--- config.mk ---
export PLATFORM = ihp-sg13g2
export DESIGN_NAME = pipe_adder
export DESIGN_NICKNAME = d
export VERILOG_FILES = /design/src/rtl/adder_pkg.sv /design/src/rtl/adder_seg.sv /design/src/rtl/pipe_adder.sv
export SDC_FILE = /design/constraint.sdc
export NUM_CORES = 1
export LEC_CHECK = 0
export BUFFER_PORTS_ARGS = -buffer_cell sg13g2_buf_4
export CORE_MARGIN = 24
export CORE_UTILIZATION = 30
export DETAILED_ROUTE_END_ITERATION = 7
export PLACE_DENSITY = 0.46
export RECOVER_POWER = 50
export SLEW_MARGIN = 10
export SYNTH_ARGS = -nofsm -noshare
export SYNTH_HDL_FRONTEND = slang
export SYNTH_SLANG_ARGS = --single-unit
--- constraint.sdc ---
create_clock -name clk -period 1.91 [get_ports clk]
set_input_delay 0.2865 -clock clk [delete_from_list [all_inputs] [get_ports clk]]
set_output_delay 0.2865 -clock clk [all_outputs]
set_load 0.01 [all_outputs]
--- src/rtl/adder_pkg.sv ---
// Shared types and helpers for the pipelined adder/subtractor.
// Holds the operation encoding and the signed-overflow rule.
package adder_pkg;

    typedef enum logic {
        OP_ADD = 1'b0,
        OP_SUB = 1'b1
    } op_e;

    // sr is the sign bit of the WIDTH-bit result
    function automatic logic ovf_calc(
        input op_e  op,
        input logic sa,
        input logic sb,
        input logic sr
    );
        logic same;
        same = (sa == sb);
        if (op == OP_ADD)
            return same && (sr != sa);
        else
            return !same && (sr != sa);
    endfunction

endpackage

--- src/rtl/adder_seg.sv ---
// One pipeline segment: a SEG-bit slice add with registered carry,
// valid bit, load enable and pass-through operand registers.
module adder_seg
    import adder_pkg::*;
#(
    parameter int WIDTH = 16,
    parameter int SEG   = 8,
    parameter int IDX   = 0
) (
    input  logic             clk,
    input  logic             rst,
    input  logic             v_i,
    input  op_e              op_i,
    input  logic             c_i,
    input  logic [WIDTH-1:0] a_i,
    input  logic [WIDTH-1:0] b_i,
    input  logic [WIDTH-1:0] s_i,
    input  logic             dn_ready,
    output logic             up_ready,
    output logic             v_q,
    output op_e              op_q,
    output logic             c_q,
    output logic [WIDTH-1:0] a_q,
    output logic [WIDTH-1:0] b_q,
    output logic [WIDTH-1:0] s_q,
    output logic             ovf_q
);

    localparam int LO = IDX * SEG;

    logic [SEG-1:0]   bs;
    logic [SEG:0]     add;
    logic [WIDTH-1:0] s_d;
    logic             adv;

    always_comb begin
        bs  = (op_i == OP_SUB) ? ~b_i[LO +: SEG] : b_i[LO +: SEG];
        add = {1'b0, a_i[LO +: SEG]} + {1'b0, bs}
            + {{SEG{1'b0}}, c_i};
        s_d = s_i;
        s_d[LO +: SEG] = add[SEG-1:0];
    end

    // A full stage can still load if its beat leaves this cycle
    assign adv      = v_q && dn_ready;
    assign up_ready = !v_q || adv;

    always_ff @(posedge clk) begin
        if (rst) begin
            v_q   <= 1'b0;
            op_q  <= OP_ADD;
            c_q   <= 1'b0;
            a_q   <= '0;
            b_q   <= '0;
            s_q   <= '0;
            ovf_q <= 1'b0;
        end else begin
            if (up_ready)
                v_q <= v_i;
            if (up_ready && v_i) begin
                op_q  <= op_i;
                c_q   <= add[SEG];
                a_q   <= a_i;
                b_q   <= b_i;
                s_q   <= s_d;
                ovf_q <= ovf_calc(op_i, a_i[WIDTH-1],
                                  b_i[WIDTH-1], s_d[WIDTH-1]);
            end
        end
    end

endmodule

--- src/rtl/pipe_adder.sv ---
// Pipelined WIDTH-bit adder/subtractor split into STAGES carry
// segments with valid/ready handshakes and collapsing bubbles.
module pipe_adder
    import adder_pkg::*;
#(
    parameter int WIDTH  = 16,
    parameter int STAGES = 2
) (
    input  logic             clk,
    input  logic             rst,
    input  logic             in_valid,
    output logic             in_ready,
    input  op_e              op,
    input  logic [WIDTH-1:0] a,
    input  logic [WIDTH-1:0] b,
    output logic             out_valid,
    input  logic             out_ready,
    output logic [WIDTH:0]   sum,
    output logic             ovf
);

    localparam int SEG = WIDTH / STAGES;

    if (STAGES < 1 || (WIDTH % STAGES) != 0) begin : g_bad_cfg
        $error("pipe_adder: WIDTH must be a multiple of STAGES");
    end

    logic [STAGES:0]            v_c;
    logic [STAGES:0]            rdy_c;
    logic [STAGES:0]            c_c;
    op_e                        op_c [STAGES+1];
    logic [STAGES:0][WIDTH-1:0] a_c;
    logic [STAGES:0][WIDTH-1:0] b_c;
    logic [STAGES:0][WIDTH-1:0] s_c;
    logic [STAGES:1]            ovf_c;
    logic                       unused_ok;

    // Segment 0 takes the op bit as carry-in to form a - b
    assign v_c[0]         = in_valid;
    assign op_c[0]        = op;
    assign c_c[0]         = op;
    assign a_c[0]         = a;
    assign b_c[0]         = b;
    assign s_c[0]         = '0;
    assign rdy_c[STAGES]  = out_ready;

    for (genvar k = 0; k < STAGES; k++) begin : g_seg
        adder_seg #(
            .WIDTH (WIDTH),
            .SEG   (SEG),
            .IDX   (k)
        ) u_seg (
            .clk      (clk),
            .rst      (rst),
            .v_i      (v_c[k]),
            .op_i     (op_c[k]),
            .c_i      (c_c[k]),
            .a_i      (a_c[k]),
            .b_i      (b_c[k]),
            .s_i      (s_c[k]),
            .dn_ready (rdy_c[k+1]),
            .up_ready (rdy_c[k]),
            .v_q      (v_c[k+1]),
            .op_q     (op_c[k+1]),
            .c_q      (c_c[k+1]),
            .a_q      (a_c[k+1]),
            .b_q      (b_c[k+1]),
            .s_q      (s_c[k+1]),
            .ovf_q    (ovf_c[k+1])
        );
    end

    assign in_ready  = !rst && rdy_c[0];
    assign out_valid = v_c[STAGES];
    assign sum       = {c_c[STAGES], s_c[STAGES]};
    assign ovf       = ovf_c[STAGES];

    assign unused_ok = ^{a_c[STAGES], b_c[STAGES],
                         op_c[STAGES], ovf_c};

endmodule

--- ihp-sg13g2_excerpts/config.mk ---
# Excerpt of ihp-sg13g2/config.mk
# A value set with ?= is a default, which the design's own settings replace.
export DONT_USE_CELLS += \
sg13g2_lgcp_1 \
sg13g2_sighold \
sg13g2_slgcp_1 \
sg13g2_dfrbp_2
export MIN_ROUTING_LAYER    ?= Metal2
export MAX_ROUTING_LAYER    ?= Metal5
--- ihp-sg13g2_excerpts/tech.lef ---
# Excerpt of ihp-sg13g2/lef/sg13g2_tech.lef
LAYER Metal1
  TYPE ROUTING ;
  DIRECTION HORIZONTAL ;
  PITCH 0.42 ;
  WIDTH 0.16 ;
END Metal1
LAYER Metal2
  TYPE ROUTING ;
  DIRECTION VERTICAL ;
  PITCH 0.48 ;
  WIDTH 0.20 ;
END Metal2
LAYER Metal3
  TYPE ROUTING ;
  DIRECTION HORIZONTAL ;
  PITCH 0.42 ;
  WIDTH 0.20 ;
END Metal3
LAYER Metal4
  TYPE ROUTING ;
  DIRECTION VERTICAL ;
  PITCH 0.48 ;
  WIDTH 0.20 ;
END Metal4
LAYER Metal5
  TYPE ROUTING ;
  DIRECTION HORIZONTAL ;
  PITCH 0.42 ;
  WIDTH 0.20 ;
END Metal5
# Excerpt of ihp-sg13g2/lef/sg13g2_stdcell.lef
SITE CoreSite
  CLASS CORE ;
  SIZE 0.48 BY 3.78 ;
END CoreSite
--- ihp-sg13g2_excerpts/setRC.tcl ---
# Excerpt of ihp-sg13g2/setRC.tcl
# kohm/um and pF/um, for estimates until the routed wires are extracted.
set_layer_rc -layer Metal2 -resistance 2.53519E-03 -capacitance 1.69121E-04
set_layer_rc -layer Metal3 -resistance 1.54329E-03 -capacitance 1.82832E-04
set_layer_rc -layer Metal4 -resistance 6.31424E-04 -capacitance 1.66454E-04
set_layer_rc -layer Metal5 -resistance 6.84051E-04 -capacitance 8.57431E-05
set_wire_rc -signal -resistance 2.07259E-03 -capacitance 1.73072E-04
set_wire_rc -clock -resistance 2.48603E-03 -capacitance 1.44812E-04
--- ihp-sg13g2_excerpts/cells.lib ---
/* Excerpt of the cell library that the flow read, with its values unchanged. It holds, for a
   selection of cell families, the type with the most total area after synthesis of run 1. Some
   cells of the worst setup path after synthesis of run 1 are included. Some of that path's arcs
   have their delay table, with only the index points near the path's slews and loads. Where several
   tables fit an arc's edges, the slowest sets its delay; tables that set no delay on this path are
   left out. Everything else is left out. */
/* ihp-sg13g2/lib/sg13g2_stdcell_typ_1p20V_25C.lib */
library (sg13g2_stdcell_typ_1p20V_25C) {
  delay_model : table_lookup;
  capacitive_load_unit (1,pf);
  leakage_power_unit : "1pW";
  time_unit : "1ns";
  voltage_unit : "1V";
  nom_temperature : 25;
  nom_voltage : 1.2;
  operating_conditions (sg13g2_stdcell_typ_1p20V_25C) {
    process : 1;
    temperature : 25;
    voltage : 1.2;
  }
  lu_table_template (TIMING_DELAY_7x7ds1) {
    variable_1 : input_net_transition;
    variable_2 : total_output_net_capacitance;
  }
  cell (sg13g2_a21oi_1) {
    area : 9.072;
    cell_leakage_power : 114.477;
    pin (Y) {
      direction : "output";
      function : "!((A1*A2)+B1)";
      timing () {
        related_pin : "B1";
        timing_sense : negative_unate;
        timing_type : combinational;
        when : "(A1 * !A2)";
        cell_fall (TIMING_DELAY_7x7ds1) {
          index_1 ("0.0186, 0.0966, 0.174");
          index_2 ("0.001, 0.0234");
          values ( \
            "0.0222611, 0.0743531", \
            "0.0440485, 0.120523", \
            "0.0556424, 0.155019" \
          );
        }
      }
    }
    pin (A1) {
      direction : "input";
      capacitance : 0.00301392;
      rise_capacitance : 0.00298592;
      fall_capacitance : 0.00304192;
    }
    pin (A2) {
      direction : "input";
      capacitance : 0.00304949;
      rise_capacitance : 0.00309582;
      fall_capacitance : 0.00300316;
    }
    pin (B1) {
      direction : "input";
      capacitance : 0.00287829;
      rise_capacitance : 0.0029488;
      fall_capacitance : 0.00280779;
    }
  }
  cell (sg13g2_buf_2) {
    area : 9.072;
    pin (X) {
      direction : "output";
      function : "A";
      timing () {
        related_pin : "A";
        timing_sense : positive_unate;
        timing_type : combinational;
        cell_fall (TIMING_DELAY_7x7ds1) {
          index_1 ("0.0186, 0.0966, 0.174");
          index_2 ("0.001, 0.0468, 0.078");
          values ( \
            "0.0610477, 0.122568, 0.157706", \
            "0.0973287, 0.160149, 0.195372", \
            "0.121182, 0.185907, 0.221283" \
          );
        }
      }
    }
    pin (A) {
      direction : "input";
      capacitance : 0.00261926;
      rise_capacitance : 0.002663;
      fall_capacitance : 0.00257552;
    }
  }
  cell (sg13g2_dfrbpq_1) {
    area : 48.9888;
    cell_leakage_power : 510.516;
    pin (Q) {
      direction : "output";
      function : "IQ";
    }
    pin (CLK) {
      direction : "input";
      capacitance : 0.00276968;
      rise_capacitance : 0.00296935;
      fall_capacitance : 0.00253673;
    }
    pin (D) {
      direction : "input";
      capacitance : 0.00141962;
      rise_capacitance : 0.00140953;
      fall_capacitance : 0.00142972;
    }
    pin (RESET_B) {
      direction : "input";
      capacitance : 0.00508666;
      rise_capacitance : 0.00509659;
      fall_capacitance : 0.00507838;
    }
    ff (IQ,IQN) {
      clear : "RESET_B'";
      clocked_on : "CLK";
      next_state : "D";
    }
  }
  cell (sg13g2_nand2_1) {
    area : 7.2576;
    cell_leakage_power : 81.2456;
    pin (Y) {
      direction : "output";
      function : "!(A*B)";
    }
    pin (A) {
      direction : "input";
      capacitance : 0.00288593;
      rise_capacitance : 0.00292764;
      fall_capacitance : 0.00284422;
    }
    pin (B) {
      direction : "input";
      capacitance : 0.00297812;
      rise_capacitance : 0.00309603;
      fall_capacitance : 0.0028602;
    }
  }
  cell (sg13g2_nor3_1) {
    area : 9.072;
    pin (Y) {
      direction : "output";
      function : "!(A+B+C)";
      timing () {
        related_pin : "B";
        timing_sense : negative_unate;
        timing_type : combinational;
        cell_rise (TIMING_DELAY_7x7ds1) {
          index_1 ("0.0186, 0.0966");
          index_2 ("0.001, 0.0234");
          values ( \
            "0.0713288, 0.270165", \
            "0.0964829, 0.298894" \
          );
        }
      }
    }
    pin (A) {
      direction : "input";
      capacitance : 0.00301098;
      rise_capacitance : 0.00297013;
      fall_capacitance : 0.00305182;
    }
    pin (B) {
      direction : "input";
      capacitance : 0.00302226;
      rise_capacitance : 0.00301265;
      fall_capacitance : 0.00303188;
    }
    pin (C) {
      direction : "input";
      capacitance : 0.00289876;
      rise_capacitance : 0.00297618;
      fall_capacitance : 0.00282134;
    }
  }
  cell (sg13g2_o21ai_1) {
    area : 9.072;
    pin (Y) {
      direction : "output";
      function : "!((A1+A2)*B1)";
      timing () {
        related_pin : "A1";
        timing_sense : negative_unate;
        timing_type : combinational;
        cell_rise (TIMING_DELAY_7x7ds1) {
          index_1 ("0.0186, 0.0966");
          index_2 ("0.001, 0.0234");
          values ( \
            "0.0668415, 0.223627", \
            "0.0953483, 0.256032" \
          );
        }
      }
    }
    pin (A1) {
      direction : "input";
      capacitance : 0.00337155;
      rise_capacitance : 0.00346418;
      fall_capacitance : 0.00327892;
    }
    pin (A2) {
      direction : "input";
      capacitance : 0.0033406;
      rise_capacitance : 0.00352754;
      fall_capacitance : 0.00315366;
    }
    pin (B1) {
      direction : "input";
      capacitance : 0.00320963;
      rise_capacitance : 0.00329962;
      fall_capacitance : 0.00311964;
    }
  }
  cell (sg13g2_or2_1) {
    area : 9.072;
    pin (X) {
      direction : "output";
      function : "(A+B)";
      timing () {
        related_pin : "B";
        timing_sense : positive_unate;
        timing_type : combinational;
        cell_rise (TIMING_DELAY_7x7ds1) {
          index_1 ("0.0966, 0.174, 0.3294");
          index_2 ("0.001, 0.0234, 0.039");
          values ( \
            "0.0863646, 0.152687, 0.196159", \
            "0.107793, 0.174958, 0.218268", \
            "0.137422, 0.208057, 0.251153" \
          );
        }
      }
    }
    pin (A) {
      direction : "input";
      capacitance : 0.00246875;
      rise_capacitance : 0.0024593;
      fall_capacitance : 0.00247819;
    }
    pin (B) {
      direction : "input";
      capacitance : 0.00229712;
      rise_capacitance : 0.00234896;
      fall_capacitance : 0.00224527;
    }
  }
  cell (sg13g2_xnor2_1) {
    area : 14.5152;
    pin (Y) {
      direction : "output";
      function : "!(A^B)";
      timing () {
        related_pin : "A";
        timing_sense : positive_unate;
        timing_type : combinational;
        when : "B";
        cell_fall (TIMING_DELAY_7x7ds1) {
          index_1 ("0.0186, 0.0966");
          index_2 ("0.001, 0.0234");
          values ( \
            "0.071193, 0.16795", \
            "0.106734, 0.203694" \
          );
        }
      }
    }
    pin (A) {
      direction : "input";
      capacitance : 0.00562179;
      rise_capacitance : 0.00565498;
      fall_capacitance : 0.0055886;
    }
    pin (B) {
      direction : "input";
      capacitance : 0.00508831;
      rise_capacitance : 0.00510961;
      fall_capacitance : 0.00506701;
    }
  }
  cell (sg13g2_xor2_1) {
    area : 14.5152;
    pin (X) {
      direction : "output";
      function : "(A^B)";
      timing () {
        related_pin : "A";
        timing_sense : positive_unate;
        timing_type : combinational;
        when : "!B";
        cell_rise (TIMING_DELAY_7x7ds1) {
          index_1 ("0.0186, 0.0966");
          index_2 ("0.001, 0.0234");
          values ( \
            "0.0718354, 0.20564", \
            "0.108702, 0.241829" \
          );
        }
      }
    }
    pin (A) {
      direction : "input";
      capacitance : 0.00574527;
      rise_capacitance : 0.00581365;
      fall_capacitance : 0.00567688;
    }
    pin (B) {
      direction : "input";
      capacitance : 0.00513561;
      rise_capacitance : 0.00521677;
      fall_capacitance : 0.00505445;
    }
  }
}
-- Word level (Yosys, flattened, before mapping)
Cells that the tools add are included.
- register bits after elaboration: 62
- input bits: 37
- output and inout bits: 20
- logic and storage cells: 33
- add/subtract/negate cells: 4
- equal/unequal tests: 2
- muxes and demuxes: 3
- bitwise logic cells: 2
- reduce and logical (&&, ||, !) cells: 12
- operators with widths (cell ; count):
    $add 8x8->9 ; 2
    $add 9x1->9 ; 2
    $mux 8 ; 2
    $not 8->8 ; 2
    $logic_and 1x1->1 ; 6
    $logic_not 1->1 ; 4
    $logic_or 1x1->1 ; 2
    $eq 1x1->1 ; 1
    $mux 1 ; 1
    $ne 1x1->1 ; 1

-- Depth between registers and ports, before layout
Gate-level depths: netlist of run 1.
- depth in word-level cells: 7
- depth in mapped cells: 11
- mapped depth without buffers: 8

-- Hierarchy
Synthesis of run 1 repeated with hierarchy kept, for this count alone.
- cell total of the unflattened synthesis: 688
- area, all modules: 10408.8 um^2
- by module, submodules not included (module ; instances ; cells each ; area each (um^2) ; sequential area each (um^2)):
    adder_seg (g_seg[1].u_seg) ; 1 ; 347 ; 5216.1 ; 2547.4
    adder_seg (g_seg[0].u_seg) ; 1 ; 338 ; 5165.4 ; 2547.4
    pipe_adder ; 1 ; 3 ; 27.2 ; 0.0

-- Worst setup path before layout of run 1
No wires, ideal clock.
- path type: input to register
- start: input op
- end: register g_seg[0].u_seg.s_q[7]
- setup time: 0.127 ns
- arrival time: 1.251 ns
- slack: 0.532 ns
- stages: 10
- buffers on the path: 2
- path through: buf_8 > xor2_1 > or2_1 > a21oi_1 > a21o_1 > buf_2 > nor3_1 > nor4_2 > xnor2_1 > o21ai_1
- cells in the longest elaborated chain, start to end: 3
- ends and longest elaborated chain (what ; RTL line ; text):
    start: declaration ; pipe_adder.sv:13 ; input op_e op,
    $mux 8 ; adder_seg.sv:37 ; bs = (op_i == OP_SUB) ? ~b_i[LO +: SEG] : b_i[LO +: SEG];
    $add 8x8->9 ; adder_seg.sv:38 ; add = {1'b0, a_i[LO +: SEG]} + {1'b0, bs}
    $add 9x1->9 * ; adder_seg.sv:39 ; + {{SEG{1'b0}}, c_i};
    end signal: assignment ; adder_seg.sv:55 ; s_q <= '0;
    end signal: assignment ; adder_seg.sv:65 ; s_q <= s_d;
    end: declaration ; adder_seg.sv:25 ; output logic [WIDTH-1:0] s_q,
Mark *: on every way between the ends. The rest lies on a longest branch, timed or not.
A chain may end at the register's enable or synchronous reset.

-- Final worst setup path of run 1
- start: register g_seg[0].u_seg.op_q
- end: register g_seg[1].u_seg.s_q[15]
- cells in the longest elaborated chain, start to end: 3
- ends and longest elaborated chain (what ; RTL line ; text):
    start: declaration ; adder_seg.sv:21 ; output op_e op_q,
    start signal: assignment ; adder_seg.sv:61 ; op_q <= op_i;
    $mux 8 ; adder_seg.sv:37 ;
    $add 8x8->9 ; adder_seg.sv:38 ;
    $add 9x1->9 ; adder_seg.sv:39 ;
    end signal: assignment ; adder_seg.sv:55 ;
    end signal: assignment ; adder_seg.sv:65 ;
    end: declaration ; adder_seg.sv:25 ;
Every way passes these cells.

-- The excerpt's cells in the synthesized netlist of run 1
- cells by type (cell ; count ; total area (um^2)):
    dfrbpq_1 ; 46 ; 2253.5
    nand2_1 ; 73 ; 529.8
    a21oi_1 ; 48 ; 435.5
    xnor2_1 ; 22 ; 319.3
    o21ai_1 ; 26 ; 235.9
    xor2_1 ; 13 ; 188.7
    nor3_1 ; 18 ; 163.3
    buf_2 ; 9 ; 81.6
    or2_1 ; 7 ; 63.5
    types not in the excerpt (26) ; 168 ; 1752.6
    all cells ; 430 ; 6023.7

-- Cell delays on the worst setup path before layout of run 1
No wires, ideal clock.
- path type: input to register
- arrival at the input port: 0.2865 ns
- arcs (cell ; arc ; transitions ; input transition (ns) ; fanout ; output load (pF) ; cell delay (ns) ; arrival at the output (ns)):
    buf_8 ; A to X ; rise to rise ; 0.0000 ; 6 ; 0.0207 ; 0.0545 ; 0.3410
    xor2_1 ; A to X ; rise to rise ; 0.0230 ; 5 ; 0.0167 ; 0.1676 ; 0.5086
    or2_1 ; B to X ; rise to rise ; 0.1644 ; 1 ; 0.0030 ; 0.1110 ; 0.6196
    a21oi_1 ; B1 to Y ; rise to fall ; 0.0285 ; 1 ; 0.0026 ; 0.0289 ; 0.6485
    a21o_1 ; B1 to X ; fall to fall ; 0.0412 ; 1 ; 0.0026 ; 0.1041 ; 0.7526
    buf_2 ; A to X ; fall to fall ; 0.0267 ; 6 ; 0.0181 ; 0.0878 ; 0.8404
    nor3_1 ; B to Y ; fall to rise ; 0.0407 ; 2 ; 0.0083 ; 0.1435 ; 0.9839
    nor4_2 ; A to Y ; rise to fall ; 0.1436 ; 2 ; 0.0084 ; 0.0870 ; 1.0709
    xnor2_1 ; A to Y ; fall to fall ; 0.0569 ; 1 ; 0.0033 ; 0.0985 ; 1.1694
    o21ai_1 ; A1 to Y ; fall to rise ; 0.0507 ; 1 ; 0.0014 ; 0.0815 ; 1.2509
- arrival time: 1.2509 ns
- data required time: 1.7830 ns
- slack: 0.5322 ns

==> results of run 1 <==
==> logic make-up after synthesis <==
logic type,after synthesis
AOI/OAI and AO/OA,96
muxes,2
and+or+nand+nor,195
DFF,46
other,1
buffers and inverters,55
xor gates and xnor gates,35
==> registers in the layout (all words and copies together) (netlist names) <==
signal / cells
g_seg.u_seg.s_q: 24
g_seg.u_seg.a_q: 8
g_seg.u_seg.b_q: 8
g_seg.u_seg.c_q: 2
g_seg.u_seg.v_q: 2
g_seg.u_seg.op_q: 1
g_seg.u_seg.ovf_q: 1
==> synthesized netlist by cell type (7+ instances only) <==
cell,count,area (sq um)
buf_2,9,81.6
nand2_1,73,530
nor3_1,18,163
inv_1,15,81.6
nand3_1,13,118
nor2b_1,11,99.8
o21ai_1,26,236
buf_4,8,116
xor2_1,13,189
dfrbpq_1,46,2250
nor2_1,21,152
and2_1,10,90.7
nand2b_1,14,127
or2_1,7,63.5
a21o_1,9,114
xnor2_1,22,319
a21oi_1,48,435
buf_1,20,145
==> stage by stage <==
step                util, %  power (mW)  std cells  setup WS, ns
floorplan                 -        1.69        475         0.532
CTS                    37.0        2.42        528         0.209
finish                 36.5        2.38        528         0.218
detailed placement     35.8        1.80        517         0.221
global placement       35.8        1.80        517         0.248
global route           36.5        2.50        528       0.00253
==> metal layers <==
| metal | vias up | GRT usage (%) | share of wire, % |
|---|---|---|---|
| Metal1 | 1622 | - | - |
| Metal2 | 1249 | 11.1 | 52 |
| Metal3 | 16 | 8.10 | 48 |
| Metal4 | 0 | 0 | 0.46 |
| Metal5 | - | 0 | 0 |
==> layout by cell type, fill, tap and decap left out, types with 13 or more instances in the layout <==
master,instances
a21oi_1,48
xor2_1,13
buf_4,36
o21ai_1,26
nand2b_1,14
dfrbpq_1,46
nand3_1,13
xnor2_1,22
nand2_1,73
nor3_1,18
tiehi,46
nor2_1,21
inv_1,17
buf_1,37
==> final cells by class <==
type                    count  area share [%]
clock buffers               9            3.02
clock inverters             2           0.155
inverters                  15            1.16
multi-input cells         328            45.9
flip-flops and latches     46            32.1
tie cells                  46            4.75
repair buffers             82            13.0
==> worst min-delay path by stage <==
stage	cells past startpoint	slack, ns	endpoint
after floorplan	2	0.27	g_seg[0].u_seg.s_q[7]
final	3	0.28	g_seg[0].u_seg.b_q[9]
after detailed placement	2	0.28	g_seg[0].u_seg.s_q[7]
after CTS	3	0.26	g_seg[0].u_seg.b_q[9]
after global routing	3	0.26	g_seg[0].u_seg.a_q[10]
after global placement	2	0.28	g_seg[0].u_seg.s_q[7]
==> worst max-delay path, stage by stage, from the launching register on <==
cell,delay (ns)
dfrbpq_1,0.24
buf_2,0.16
buf_1,0.18
xnor2_1,0.22
nand4_1,0.15
nand2b_1,0.15
a221oi_1,0.10
or3_1,0.20
o21ai_1,0.10
nand3_1,0.07
==> power by group <==
group / switching, mW / internal [mW]
clock network: 0.255 / 0.350
registers: 0.0334 / 1.38
logic: 0.193 / 0.169
total: 0.481 / 1.90
==> impl_metrics.env, run 1 <==
export IMPL_antenna_found_initial=0
export IMPL_seq_area_sq_mm=0.00225
export IMPL_hpwl_mm=9.98
export IMPL_n_fill_cell=1311
export IMPL_synth_distinct_cells=35
export IMPL_worstHoldPathType="input pin to register"
export IMPL_fin_skew_ns=0.00225
export IMPL_synthSimpleGateAreaFrac_pct=28.6
export IMPL_routedWlPerCell_um=22.9
export IMPL_post_route_min_period_ns=1.69
export IMPL_die_w_um=190
export IMPL_multi_input_area_sq_mm=0.00322
export IMPL_r2r_slack_ns=0.22
export IMPL_p_leak_nw=783
export IMPL_hold_start="b[9]"
export IMPL_maxCapViolCount=0
export IMPL_clk_latency_ns=0.17
export IMPL_drv_slew=0
export IMPL_tightestPinTransition_ns=0.406
export IMPL_syn_inst=430
export IMPL_cts_tree="done"
export IMPL_finalCritPeriodShare_pct=88.6
export IMPL_r2r_cells=9
export IMPL_seq_area_frac_synth_pct=37.4
export IMPL_crit_arrival_ns=1.74
export IMPL_postPlaceCellArea_sq_mm=0.00690
export IMPL_ys_dominant_reg_cell="dfrbpq_1"
export IMPL_hold_buffers=0
export IMPL_grt_pass1_wl_mm=19.6
export IMPL_core_sq_mm=0.0193
export IMPL_firstDrtPassIters=4
export IMPL_r2r_start="g_seg[0].u_seg.op_q"
export IMPL_clk_pin_slew_ns=0.03
export IMPL_grt_overflow=0
export IMPL_crit_end="g_seg[1].u_seg.s_q[15]"
export IMPL_die_height_um=190
export IMPL_port_buffers=56
export IMPL_timing_rr_end="g_seg[1].u_seg.s_q[15]"
export IMPL_cp_end_kind="register"
export IMPL_path_max_fanout=8
export IMPL_vias=2887
export IMPL_wl_metal3_mm=5.77
export IMPL_worstSetupStartpoint="g_seg[0].u_seg.op_q"
export IMPL_metal4_length_um=56
export IMPL_cts_root_buf="buf_8"
export IMPL_syn_cell_area_sq_mm=0.00602
export IMPL_cts_sinks=46
export IMPL_die_area_sq_mm=0.0360
export IMPL_power_density_mw_per_mm2=339
export IMPL_fmax_ghz=0.591
export IMPL_synth_comb_area_leader="simple AND/OR/NAND/NOR gates"
export IMPL_clockBufferDepth=2
export IMPL_post_route_drc_count=0
export IMPL_cts_resized=0
export IMPL_finalNetCount=565
export IMPL_first_iter_violations=97
export IMPL_synth_seq_cells=46
export IMPL_drive_gt1_share_pct=11.0
export IMPL_ant_nets=0
export IMPL_hold_viol=0
export IMPL_finalInstanceArea_sq_mm=0.00703
export IMPL_status="complete, no violations"
export IMPL_gp_congestion=0.504
export IMPL_synth_xor_area_share_pct=8.43
export IMPL_tap_cells=0
export IMPL_rows=36
export IMPL_postCtsSetupBuffers=0
export IMPL_fin_hold_ws_ns=0.277
export IMPL_drt_total_wl_mm=12.1
export IMPL_vdd_drop_max_mv=11.4
export IMPL_post_drt_via_cell_ratio=5.47
export IMPL_worstSetupStartpointType="register"
export IMPL_cts_buffers=9
export IMPL_yosys_mux_area_fraction_pct=0.602
export IMPL_antennaDiodeCount=0
export IMPL_ios=57
export IMPL_grt_max_degree=9
export IMPL_crit_type="register to register"
export IMPL_avgSynthCellArea_sq_um=14.0
export IMPL_maxSlewHeadroom_pct=83.8
export IMPL_start_util_pct=31.3
export IMPL_synth_compound_area_share_pct=15.9
export IMPL_syn2layout_area_growth_pct=16.7
export IMPL_tns_ns=0
export IMPL_rsz0062_at_grt="false"
export IMPL_htreeDepth=3
export IMPL_yosysWarnings=1
export IMPL_drv_fanout=0
export IMPL_required_ns=1.96
export IMPL_track_usage_pct=4.72
export IMPL_setup_viol=0
export IMPL_first_global_vias=3129
export IMPL_wl_metal2_mm=6.25
(Power assumes the default switching activity.)
==> inputs of run 2 (changes only) <==
clock period = 1.66 ns   (was 1.91 ns; I/O delays follow)
==> impl_metrics.env, run 2 (synthesized netlist as in run 1, its figures left out) <==
export IMPL_status="complete, no violations"
export IMPL_syn2layout_area_growth_pct=17.7
export IMPL_clk_latency_ns=0.17
export IMPL_postPlaceCellArea_sq_mm=0.00697
export IMPL_post_drt_via_cell_ratio=5.54
export IMPL_antennaDiodeCount=0
export IMPL_r2r_slack_ns=0.14
export IMPL_internal_power_mw=2.19
export IMPL_rsz0062_at_grt="false"
export IMPL_cts_tree="done"
export IMPL_port_buffers=56
export IMPL_power_density_mw_per_mm2=388
export IMPL_finalNetCount=573
export IMPL_cp_end_kind="register"
export IMPL_swShare_pct=20.4
export IMPL_n_fill_cell=1303
export IMPL_die_area_sq_mm=0.0360
export IMPL_htreeDepth=3
export IMPL_path_max_fanout=8
export IMPL_firstDrtPassIters=4
export IMPL_hold_viol=0
export IMPL_ant_nets=0
export IMPL_tap_cells=0
export IMPL_post_route_drc_count=0
export IMPL_setup_viol=0
export IMPL_multi_input_area_sq_mm=0.00324
export IMPL_vdd_drop_max_mv=18.7
export IMPL_largest_register_ffs=24
export IMPL_layout_commonest_cell="nand2_1"
export IMPL_clkPwrFrac_pct=25.4
export IMPL_p_leak_nw=782
export IMPL_clockBufferDepth=2
export IMPL_metal4_length_um=136
export IMPL_wl_metal3_mm=5.79
export IMPL_die_w_um=190
export IMPL_tightestPinTransition_ns=0.308
export IMPL_worstSetupStartpointType="register"
export IMPL_wl_metal2_mm=6.14
export IMPL_crit_type="register to register"
export IMPL_drv_fanout=0
export IMPL_post_route_util_pct=36.8
export IMPL_crit_arrival_ns=1.57
export IMPL_grt_pass1_wl_mm=19.4
export IMPL_reg_largest_list="g_seg.u_seg.s_q x24, g_seg.u_seg.a_q x8, g_seg.u_seg.b_q x8"
export IMPL_regMostFlops="g_seg.u_seg.s_q"
export IMPL_core_sq_mm=0.0193
export IMPL_fmax_ghz=0.659
export IMPL_post_route_min_period_ns=1.52
export IMPL_antenna_found_initial=0
export IMPL_fin_cells=536
export IMPL_finalInstanceArea_sq_mm=0.00709
export IMPL_cts_root_buf="buf_8"
export IMPL_pwr_share_seq_pct=59.1
export IMPL_cts_buffers=9
export IMPL_layout_common_cells="nand2_1 (73), a21oi_1 (48), tiehi (46), buf_1 (46), dfrbpq_1 (45)"
export IMPL_finalCritPeriodShare_pct=91.4
export IMPL_clk_pin_slew_ns=0.03
export IMPL_start_util_pct=31.3
export IMPL_fin_skew_ns=0.00419
export IMPL_vias=2970
export IMPL_grt_max_degree=9
export IMPL_finalPower_mw=2.75
export IMPL_track_usage_pct=4.61
export IMPL_first_iter_violations=102
export IMPL_drt_total_wl_mm=12.1
export IMPL_tns_ns=0
export IMPL_ios=57
export IMPL_maxCapViolCount=0
export IMPL_worstHoldPathType="input pin to register"
export IMPL_grt_overflow=0
export IMPL_rows=36
export IMPL_p_sw_mw=0.560
export IMPL_seq_area_sq_mm=0.00226
export IMPL_drv_slew=0
export IMPL_first_global_vias=3152
export IMPL_combPwrFrac_pct=15.4
export IMPL_gp_congestion=0.505
export IMPL_cts_sinks=46
export IMPL_routedWlPerCell_um=22.5
export IMPL_die_height_um=190
export IMPL_drive_gt1_share_pct=11.9
export IMPL_required_ns=1.71
export IMPL_maxSlewHeadroom_pct=87.7
export IMPL_hpwl_mm=9.83
export IMPL_placedCellCount=523
export IMPL_hold_buffers=0
==> run 2: area by class of cell <==
cell class	count	area share (%)
multi-input cells	328	45.6
tie cells	46	4.71
clock inverters	2	0.154
flip-flops and latches	46	31.8
inverters	15	1.15
repair buffers	90	13.5
clock buffers	9	2.99
==> run 2: worst paths after layout <==
kind                                            start                endpoint  depth (start not counted)
worst min register to register  g_seg[0].u_seg.s_q[7]   g_seg[0].u_seg.s_q[7]                          2
worst max-delay path              g_seg[0].u_seg.op_q  g_seg[1].u_seg.s_q[14]                         10
worst max register to register    g_seg[0].u_seg.op_q  g_seg[1].u_seg.s_q[14]                         10
worst min-delay path                             b[9]   g_seg[0].u_seg.b_q[9]                          3
==> run 2: routing by layer <==
layer   share of wire [%]  up-vias  track usage (%)
Metal1                  -     1639                -
Metal2                 51     1302             10.5
Metal3                 48       29             8.18
Metal4                1.1        0                0
Metal5                  0        -                0
==> run 2: repair_timing <==
| action | in CTS | in global routing |
|---|---|---|
| resized for setup | 0 | 4 |
| setup buffers | 0 | 2 |
| endpoints found under the setup margin | 0 | 6 |
==> run 2: power by group through the flow <==
stage | Combinational, mW | Sequential (mW) | Clock (mW)
2_1_floorplan | 0.319 | 1.62 | 0
3_3_place_gp | 0.439 | 1.64 | 0
3_5_place_dp | 0.443 | 1.64 | 0
4_1_cts | 0.444 | 1.63 | 0.730
5_1_grt | 0.482 | 1.63 | 0.768
6_report | 0.424 | 1.63 | 0.699
==> run 2: critical path, cell delays in order (launching register included) <==
cell	delay, ns
dfrbpq_2	0.21
buf_2	0.10
buf_8	0.09
xnor2_1	0.11
a221oi_1	0.15
o21ai_1	0.08
nand2b_2	0.17
o21ai_1	0.20
a21oi_2	0.10
or3_1	0.15
nand3_1	0.04
==> run 2: metrics by stage <==
stage / hold WS (ns) / setup slack [ns]
global route: 0.228 / 0.0320
floorplan: 0.267 / 0.290
detailed placement: 0.286 / 0.0417
finish: 0.241 / 0.142
CTS: 0.206 / 0.0306
global placement: 0.281 / 0.0983
